`src/rtl/stash_buffer.sv`:
```
// Circular store of the most recent DEPTH 8-bit samples with a stepping read
// pointer; incoming samples bypass straight to the output while valid.
module stash_buffer #(
  parameter int DEPTH = 5
) (
  input  logic       clk,
  input  logic       reset,
  input  logic [7:0] sample_in,
  input  logic       sample_in_valid,
  input  logic       next_sample,
  output logic [7:0] sample_out
);

  localparam int PTR_W = (DEPTH <= 2) ? 1 : $clog2(DEPTH);
  localparam logic [PTR_W-1:0] LAST_IDX = PTR_W'(DEPTH - 1);

  logic [7:0]       r_mem [DEPTH];
  logic [PTR_W-1:0] r_wrPtr;
  logic [PTR_W-1:0] r_rdPtr;

  // Pointers wrap explicitly at DEPTH-1 so non-power-of-2 depths work.
  always_ff @(posedge clk or posedge reset) begin
    if (reset) begin
      for (int i = 0; i < DEPTH; i++) begin
        r_mem[i] <= '0;
      end
      r_wrPtr <= '0;
      r_rdPtr <= '0;
    end else begin
      if (sample_in_valid) begin
        r_mem[r_wrPtr] <= sample_in;
        r_wrPtr        <= (r_wrPtr == LAST_IDX) ? '0 : r_wrPtr + 1'b1;
      end
      if (next_sample) begin
        r_rdPtr <= (r_rdPtr == LAST_IDX) ? '0 : r_rdPtr + 1'b1;
      end
    end
  end

  assign sample_out = sample_in_valid ? sample_in : r_mem[r_rdPtr];

endmodule

```
`config.mk`:
```
export PLATFORM = asap7
export DESIGN_NAME = stash_buffer
export DESIGN_NICKNAME = d
export VERILOG_FILES = /design/src/rtl/stash_buffer.sv
export SDC_FILE = /design/constraint.sdc
export NUM_CORES = 1
export LEC_CHECK = 0
export ABC_CLOCK_PERIOD_IN_PS = 150
export BUFFER_PORTS_ARGS = -buffer_cell BUFx2_ASAP7_75t_R
export CELL_PAD_IN_SITES_DETAIL_PLACEMENT = 2
export CELL_PAD_IN_SITES_GLOBAL_PLACEMENT = 2
export CORE_UTILIZATION = 39
export CORNER = BC
export CTS_BUF_LIST = BUFx4_ASAP7_75t_R
export DETAILED_ROUTE_END_ITERATION = 6
export HOLD_SLACK_MARGIN = 2.0
export PLACE_DENSITY_LB_ADDON = 0.1
export SKIP_LAST_GASP = 1
export SYNTH_ARGS = -nofsm -noshare
export SYNTH_HDL_FRONTEND = slang
export SYNTH_SLANG_ARGS = --single-unit
```
`constraint.sdc`:
```
# times in ps, capacitances in fF
create_clock -name clk -period 150 [get_ports clk]
set_input_delay 15 -clock clk [delete_from_list [all_inputs] [get_ports clk]]
set_output_delay 15 -clock clk [all_outputs]
set_load 2 [all_outputs]
```
Word level (Yosys, flattened, before mapping) --
Cells that the tools add are included.
Storage, ports and cells: input port bits 12, flip-flop bits (word level) 46, logic and storage cells 26, output and inout bits 8
Operators by class: mux-type cells 9, eq/ne operators 2, bitwise gates (word level) 2, reductions and logical operators 1, $add $sub $neg 2, order comparisons 3
Operator list (count):
- bitwise mux 40 bit | 1
- 2-to-1 mux 8 bit | 4
- binary-select mux 8 bit (select 3 bit) | 1
- demux 8 bit (select 3 bit) | 1
- >= comparator 4 bit (second input constant) | 2
- NOT 3 -> 4 bit | 2
- adder 3 x 1 -> 3 bit (second input constant) | 2
- == test 3 bit (second input constant) | 2
- 2-to-1 mux 3 bit | 2
- less-than comparator 4 x 1 -> 1 bit (second input constant) | 1
- logical AND 1 bit | 1

Logic depth before layout (Yosys ltp) --
Gate-level depths: netlist of run 1.
depth in word-level cells 6, depth in mapped cells 7, gate-level depth less buffers 4

Worst setup path after synthesis of run 1 --
Ideal clock, no wire load.
path kind reg-to-output, start register r_rdPtr[1], end output port sample_out[0], arrival time 150.8 ps, stages on the path, launching flop included 7, path buffers 2, data required time 135.0 ps, setup slack -15.8 ps, cells stage by stage DFFASRHQNx1 BUFx12f BUFx12f NAND2x1 OA211x2 OA21x2 AO221x2
Between the ends: longest elaborated chain between the ends 5
Ends and longest elaborated chain:
- from (decl) | RTL line 19 | logic [PTR_W-1:0] r_rdPtr;
- from (signal assigned) | RTL line 35 | r_rdPtr <= (r_rdPtr == LAST_IDX) ? '0 : r_rdPtr + 1'b1;
- NOT 3 -> 4 bit (implied by the code) | RTL line 40 | assign sample_out = sample_in_valid ? sample_in : r_mem[r_rdPtr];
- binary-select mux 8 bit (select 3 bit) | RTL line 40
- 2-to-1 mux 8 bit (implied by the code) (2 in series) | RTL line 40
- 2-to-1 mux 8 bit | RTL line 40
- to (decl) | RTL line 11 | output logic [7:0] sample_out
No other way between the ends. The select of a mux whose other input is x is not followed.

Worst setup path after layout of run 1 --
start register r_rdPtr[1], end output port sample_out[1]
The elaborated chain is that of the path after synthesis.

==> impl_results.md, run 1 <==
- Clock Latency Late Sink: between 40 and 50 ps
- Status: finished with violations
- Final setup viols: 41
- Worst VDD drop: roughly 13 mV
- Drt wl/cell: between 1.5 and 2 um
- Yosys Warn Count: 1
- Post-Place Cells: between 400 and 500
- Area growth syn-to-layout: 34.9%
- Max-slew violations: 0
- Final critical-path share of the clock period: 154%
- Top cells by count, synth: 59 x NAND2x1, 51 x OA21x2, 46 x DFFASRHQNx1, 30 x INVx1, 16 x OA211x2
- Io pins: 20
- Synth area leader: DFFASRHQNx1
- Critical Path Sink Type: output pin
- Hold path depth: 3
- Nets: 387
- RSZ-0062 raised after global routing: yes
- Register area share after synthesis: a little under half
- DRT Pass-1 Iters: 4
- Htree depth: 2
- Worst hold path type: in2reg
- Critical path required time: about 140 ps
- Antenna diodes: 0
- Async SR Flop Fraction: 100%
- Failing checks: setup timing
- Worst Reg-to-Reg Cells: 6
- Via density per instance: between 6 and 7
- Largest net degree at the start of global routing: 47
- Syn Std Cell Area: between 30 and 40 um^2
- ANT nets after route: 0
- Setup tns final: -822 ps
- Reg-to-reg slack, setup: -10 ps
- Num CTS Buffers: 5
- F_max: around 4.3 GHz
- Pre-CTS setup slack: -30.4 ps
- DRC: 0
- R2R Path End: r_mem[21]
- Worst path arrival time: roughly 220 ps
- Total grt overflow: 0
- Power density over the cells: ~58000 nW/um^2
- Initial Util: between 40% and 50%
- Finished Layout Cells: about 450
- Synth Register Bits: 46
- Top post-synthesis cells by area: DFFASRHQNx1 47%, OA21x2 14%, NAND2x1 14%
- Top FF cell, synth: DFFASRHQNx1
- Proportion of layout cells with a drive suffix above 1: 58.8%
- Sink of the worst hold path: r_mem[1]
- Die Ht: about 12 um
- Hold Startpoint: sample_in[1]
- First-pass GRT wire length: about 1.4 mm
- Type of the worst setup path: reg2out
- FP Rows: 35
- Total GRT Usage: 8.39%
- FF+latch area: between 15 and 20 um^2
- Horiz. Die Dim: 11.7 um
- Clk root buf: BUFx4
- Final WL: approximately 890 um
- Total core area: 91.3 um^2
- Fill cell count: 638
- Post-route minimum period: approximately 230 ps
- Max capacitance violation total: 0
- Via count: roughly 2700
- I/O Buffers: 19
- Mapped Cells: ~250
- Hold Violations, Final: 0
- CTS tree: built
- Multi-input gate area: around 17 um^2
- CTS max path bufs: 2
- Startpoint types: flop
- Starting DRT DRC Count: between 50 and 60
- RD Place Congestion: 0.512
- Crit path max fanout: 28
- RR Startpoint: r_wrPtr[0]
- Final WS setup: -81.0 ps
- Worst-Margin Slew: roughly 83 ps
- Number of global-route vias before repair: approximately 2700
- CTS Sinks: between 40 and 50
- Rel. slew slack: around three quarters
- Most common cell in the synthesized netlist: NAND2x1
- Synth unique cells: 22
- Design Power: about 2.9 mW
- Detail Placement HPWL: between 500 and 600 um
- Skew final: between 3 and 4 ps
- CTS clock-pin slew for the worst setup and hold paths: 21 ps
- Leak: approximately 29 nW
- Top cell type's share of synthesized area: 47.5%
- Avg Cell Area, Syn: 0.146 um^2
- Die area: about 140 um^2
==> cell families after synthesis <==
family | Yosys count | synth area share [%]
AO/OA/AOI/OAI | 79 | 23.9
AND/OR/NAND/NOR | 72 | 17.2
buffers and inverters | 50 | 10.0
flip-flops | 46 | 47.5
XOR/XNOR | 3 | 1.31
other | 1 | 0.119
==> cells in the final DEF (no fill, tap or decap) <==
cell type,synthesis,layout
AND4x1,1,1
OR3x2,0,4
INVx2,1,5
BUFx10,0,1
BUFx4,0,5
TIEHIx1,1,46
OA21x2,51,51
OR2x2,2,2
DFFASRHQNx1,46,46
OAI21x1,1,1
XNOR2x2,3,3
BUFx6f,3,17
OR3x1,5,1
OA211x2,16,16
INVx3,0,1
AND3x1,1,1
INVx1,30,28
AO221x2,8,8
NAND2x1,59,28
AO21x1,2,2
AND2x2,4,4
BUFx3,7,36
BUFx2,2,37
OAI22x1,1,1
NAND2x2,0,31
==> through the flow <==
step           cell area, um^2  util [%]  hold WS [ps]
4_1_cts                   48.8      53.4          2.00
2_1_floorplan             40.1         -          19.9
3_5_place_dp              45.2      49.5          38.4
5_1_grt                   49.6      54.3          1.91
6_report                  49.6      54.3          1.93
3_3_place_gp              45.2      49.5          38.1
==> cell type report <==
class	count	area share (%)
multi-input cells	154	35.2
flip-flops and latches	46	35.2
repair buffers	91	17.2
well taps	70	4.12
tie cells	46	4.06
inverters	31	2.85
clock buffers	5	1.03
clock inverters	3	0.353
==> state kept, by name, summed over array words and instances, names as in the netlist <==
| signal | flops |
|---|---|
| r_wrPtr | 3 |
| r_rdPtr | 3 |
| r_mem | 40 |
==> per-layer routing <==
layer,up-vias,global-route usage (%),routed length [um]
M5,0,2.13,21
M7,-,0,0
M1,1023,-,-
M3,96,16.7,439
M6,0,0,0
M2,1583,20.5,378
M4,26,1.70,50
==> worst max path at each step <==
stage                    start            end  slack (ps)  depth (start not counted)
floorplan           r_rdPtr[1]  sample_out[0]         -15                          6
global placement    r_rdPtr[1]  sample_out[6]         -26                          6
detailed placement  r_rdPtr[1]  sample_out[4]         -30                          6
CTS                 r_rdPtr[1]  sample_out[4]         -79                          6
global route        r_rdPtr[1]  sample_out[1]         -85                          6
finish              r_rdPtr[1]  sample_out[1]         -81                          6
==> where the power goes <==
part	internal [mW]	total, mW	switching [mW]
Combinational	0.972	1.63	0.658
Clock	0.0870	0.241	0.154
Sequential	0.791	0.988	0.198
Total	1.85	2.86	1.01
==> worst max-delay path: stages, from the launching register on <==
cell	delay (ps)
DFFASRHQNx1	48
BUFx10	23
NAND2x1	8
OA211x2	26
OA21x2	17
AO221x2	24
BUFx2	15
==> what timing repair did <==
action | in CTS | in global routing
pin swaps | 3 | 3
cloned | 5 | 0
hold endpoints to repair | 88 | 5
endpoints found under the setup margin | 40 | 45
setup buffers | 6 | 0
hold buffers | 14 | 2
resized for setup | 21 | 13
Note: power is estimated with default switching activity, not from simulation.
==> inputs of run 2 (changes only) <==
--- a/config.mk
+++ b/config.mk
@@ -9,6 +9,7 @@
 export BUFFER_PORTS_ARGS = -buffer_cell BUFx2_ASAP7_75t_R
 export CELL_PAD_IN_SITES_DETAIL_PLACEMENT = 2
 export CELL_PAD_IN_SITES_GLOBAL_PLACEMENT = 2
+export CORE_ASPECT_RATIO = 1.5
 export CORE_UTILIZATION = 39
 export CORNER = BC
 export CTS_BUF_LIST = BUFx4_ASAP7_75t_R
==> run 2 against run 1 <==
The flow still finishes with violations (setup timing). Sequential cell count did not move. Worst hold slack improved by 0.67 ps. Critical path depth did not move. Count of clock-buffer cells in the layout did not move. Largest power group unchanged.
==> impl_results.md, run 2 (synthesis gave the netlist of run 1 again) <==
- Status: finished with violations (unchanged)
- Failing checks: setup timing (unchanged)
- Max-slew violations: 0 (unchanged)
- Worst VDD drop: 15.0 mV (was 12.8 mV)
- Hold Violations, Final: 0 (unchanged)
- M3 wire length: 514 um (was 439 um)
- Critical Path Sink Type: output pin (unchanged)
- Clk root buf: BUFx4 (unchanged)
- Proportion of layout cells with a drive suffix above 1: 58.0% (was 58.8%)
- Via count: 2703 (was 2728)
- Antenna diodes: 0 (unchanged)
- Max FFs per register: 40 (unchanged)
- Starting DRT DRC Count: 34 (was 58)
- DRC: 0 (unchanged)
- Crit path max fanout: 19 (was 28)
- Post-Place Cells: 421 (was 412)
- Skew final: 2.70 ps (was 3.21 ps)
- Wl on M2: 312 um (was 378 um)
- WL M4: 52 um (was 50 um)
- Total core area: 91.5 um^2 (was 91.3 um^2)
- Total GRT Usage: 8.00% (was 8.39%)
- Commonest non-fill, non-tap cell in the layout: OA21x2 (unchanged)
- Hold slack: 2.61 ps (was 1.93 ps)
- Critical path required time: 135 ps (about the same)
- Nets: 380 (was 387)
- Die area: 138 um^2 (was 137 um^2)
- Rel. slew slack: 78.8% (was 74.2%)
- Type of the worst setup path: reg2out (unchanged)
- RD Place Congestion: 0.525 (was 0.512)
- Via density per instance: 5.94 (was 6.12)
- Slowest CP cell: DFFASRHQNx1 (unchanged)
- Final critical-path share of the clock period: 152% (was 154%)
- CP Buf/Inv Count: 2 (unchanged)
- Worst hold path type: in2reg (unchanged)
- Crit path max-delay family: compound AO/OA/AOI/OAI gates (unchanged)
- Design Power: 2.83 mW (was 2.86 mW)
- Worst path cell trace: BUFx6f -> NAND2x1 -> OA211x2 -> OA21x2 -> AO221x2 -> BUFx2 (was BUFx10 -> NAND2x1 -> OA211x2 -> OA21x2 -> AO221x2 -> BUFx2)
- Regs by FF count: r_mem x40, r_rdPtr x3, r_wrPtr x3 (unchanged)
- RSZ-0062 raised after global routing: yes (unchanged)
- Io pins: 20 (unchanged)
- CTS clock-pin slew for the worst setup and hold paths: 21 ps (about the same)
- Worst-Margin Slew: 67.7 ps (was 82.5 ps)
- Worst path arrival time: 213 ps (was 216 ps)
- Final WS setup: -77.7 ps (was -81.0 ps)
- Htree depth: 2 (unchanged)
- F_max: 4.39 GHz (was 4.33 GHz)
- CTS max path bufs: 2 (unchanged)
- Clock Latency Late Sink: 44 ps (about the same)
- Power density over the cells: 57400 nW/um^2 (was 57700 nW/um^2)
- Register with the most flip-flops: r_mem (unchanged)
- Detail Placement HPWL: 590 um (was 573 um)
- Post-route minimum period: 228 ps (was 231 ps)
- Number of global-route vias before repair: 2706 (was 2691)
- Horiz. Die Dim: 9.93 um (was 11.7 um)
- Area growth syn-to-layout: 34.3% (was 34.9%)
- Total grt overflow: 0 (unchanged)
- CTS Sinks: 46 (unchanged)
- Largest net degree at the start of global routing: 47 (unchanged)
- CTS tree: built (unchanged)
- CP peak stage delay: 51 ps (was 48 ps)
- I/O Buffers: 19 (unchanged)
- Max capacitance violation total: 0 (unchanged)
- Drt wl/cell: 1.99 um (was 2.00 um)
- First-pass GRT wire length: 1.37 mm (was 1.42 mm)
- Finished Core Util: 53.9% (was 54.3%)
- Startpoint types: flop (unchanged)
- Num CTS Buffers: 5 (unchanged)
- DRT Pass-1 Iters: 4 (unchanged)
- Finished Layout Cells: 455 (was 446)
- Most frequent cells in the layout: 51 x OA21x2, 46 x DFFASRHQNx1, 46 x TIEHIx1, 39 x BUFx2, 35 x NAND2x2 (was 51 x OA21x2, 46 x DFFASRHQNx1, 46 x TIEHIx1, 37 x BUFx2, 36 x BUFx3)
- Leak: 27.9 nW (was 29.0 nW)
- Final WL: 904 um (was 890 um)
- Setup tns final: -797 ps (was -822 ps)
- ANT nets after route: 0 (unchanged)
- FP Rows: 43 (was 35)
- Die Ht: 13.9 um (was 11.7 um)
- Final setup viols: 43 (was 41)
- Initial Util: 40.1% (was 40.2%)
## run 2: changes by cell type in the layout (fill, tap and decap cells not counted), sizes merged
cell,previous run,this run
BUF,96,88
OR2,2,3
## run 2: cell type report
class	instances	area (um^2)
inverters	31	1.39
clock buffers	5	0.510
flip-flops and latches	46	17.4
fillers	638	42.2
repair buffers	83	7.39
tie cells	46	2.01
multi-input cells	155	17.9
well taps	86	2.51
clock inverters	3	0.219
## run 2: worst min-delay path, stage by stage
cell and delay [ps]:
BUFx2 10, BUFx2 14, OA21x2 14, OAI21x1 6
## run 2: per-layer routing
metal / GRT usage [%] / share of wire [%]
M7: 0 / 0
M6: 0 / 0
M5: 2.61 / 2.7
M4: 1.95 / 5.8
M3: 18.8 / 57
M2: 15.0 / 35
## run 2: through the flow
step / setup WS (ps) / cell area (um^2)
final: -77.7 / 49.3
after global routing: -83.9 / 49.3
after floorplan: -14.7 / 40.1
after global placement: -26.6 / 44.8
after CTS: -77.8 / 47.3
after detailed placement: -29.2 / 44.8
## run 2: path summary, 6_finish.rpt
kind	depth (start not counted)	to	slack (ps)	from
max in group asynchronous	5	r_mem[30]	116	reset
min reg2reg	2	r_mem[1]	50	r_mem[1]
max	6	sample_out[1]	-78	r_rdPtr[1]
min	4	r_rdPtr[2]	3	next_sample
max reg2reg	6	r_mem[21]	-13	r_wrPtr[0]
min in group asynchronous	5	r_mem[9]	13	reset
## run 2: where the power goes
part	leakage (nW)	switching, mW	internal (mW)
combinational	21.7	0.660	0.930
clock	0.527	0.163	0.0904
sequential	5.68	0.198	0.790
total	27.9	1.02	1.81
## run 2: what timing repair did
item	CTS	global route
endpoints found under the hold margin	88	3
hold buffers	16	2
gates cloned	1	2
gates resized for setup	8	27
pin swaps	2	5
endpoints found under the setup margin	36	46
setup buffers	3	2
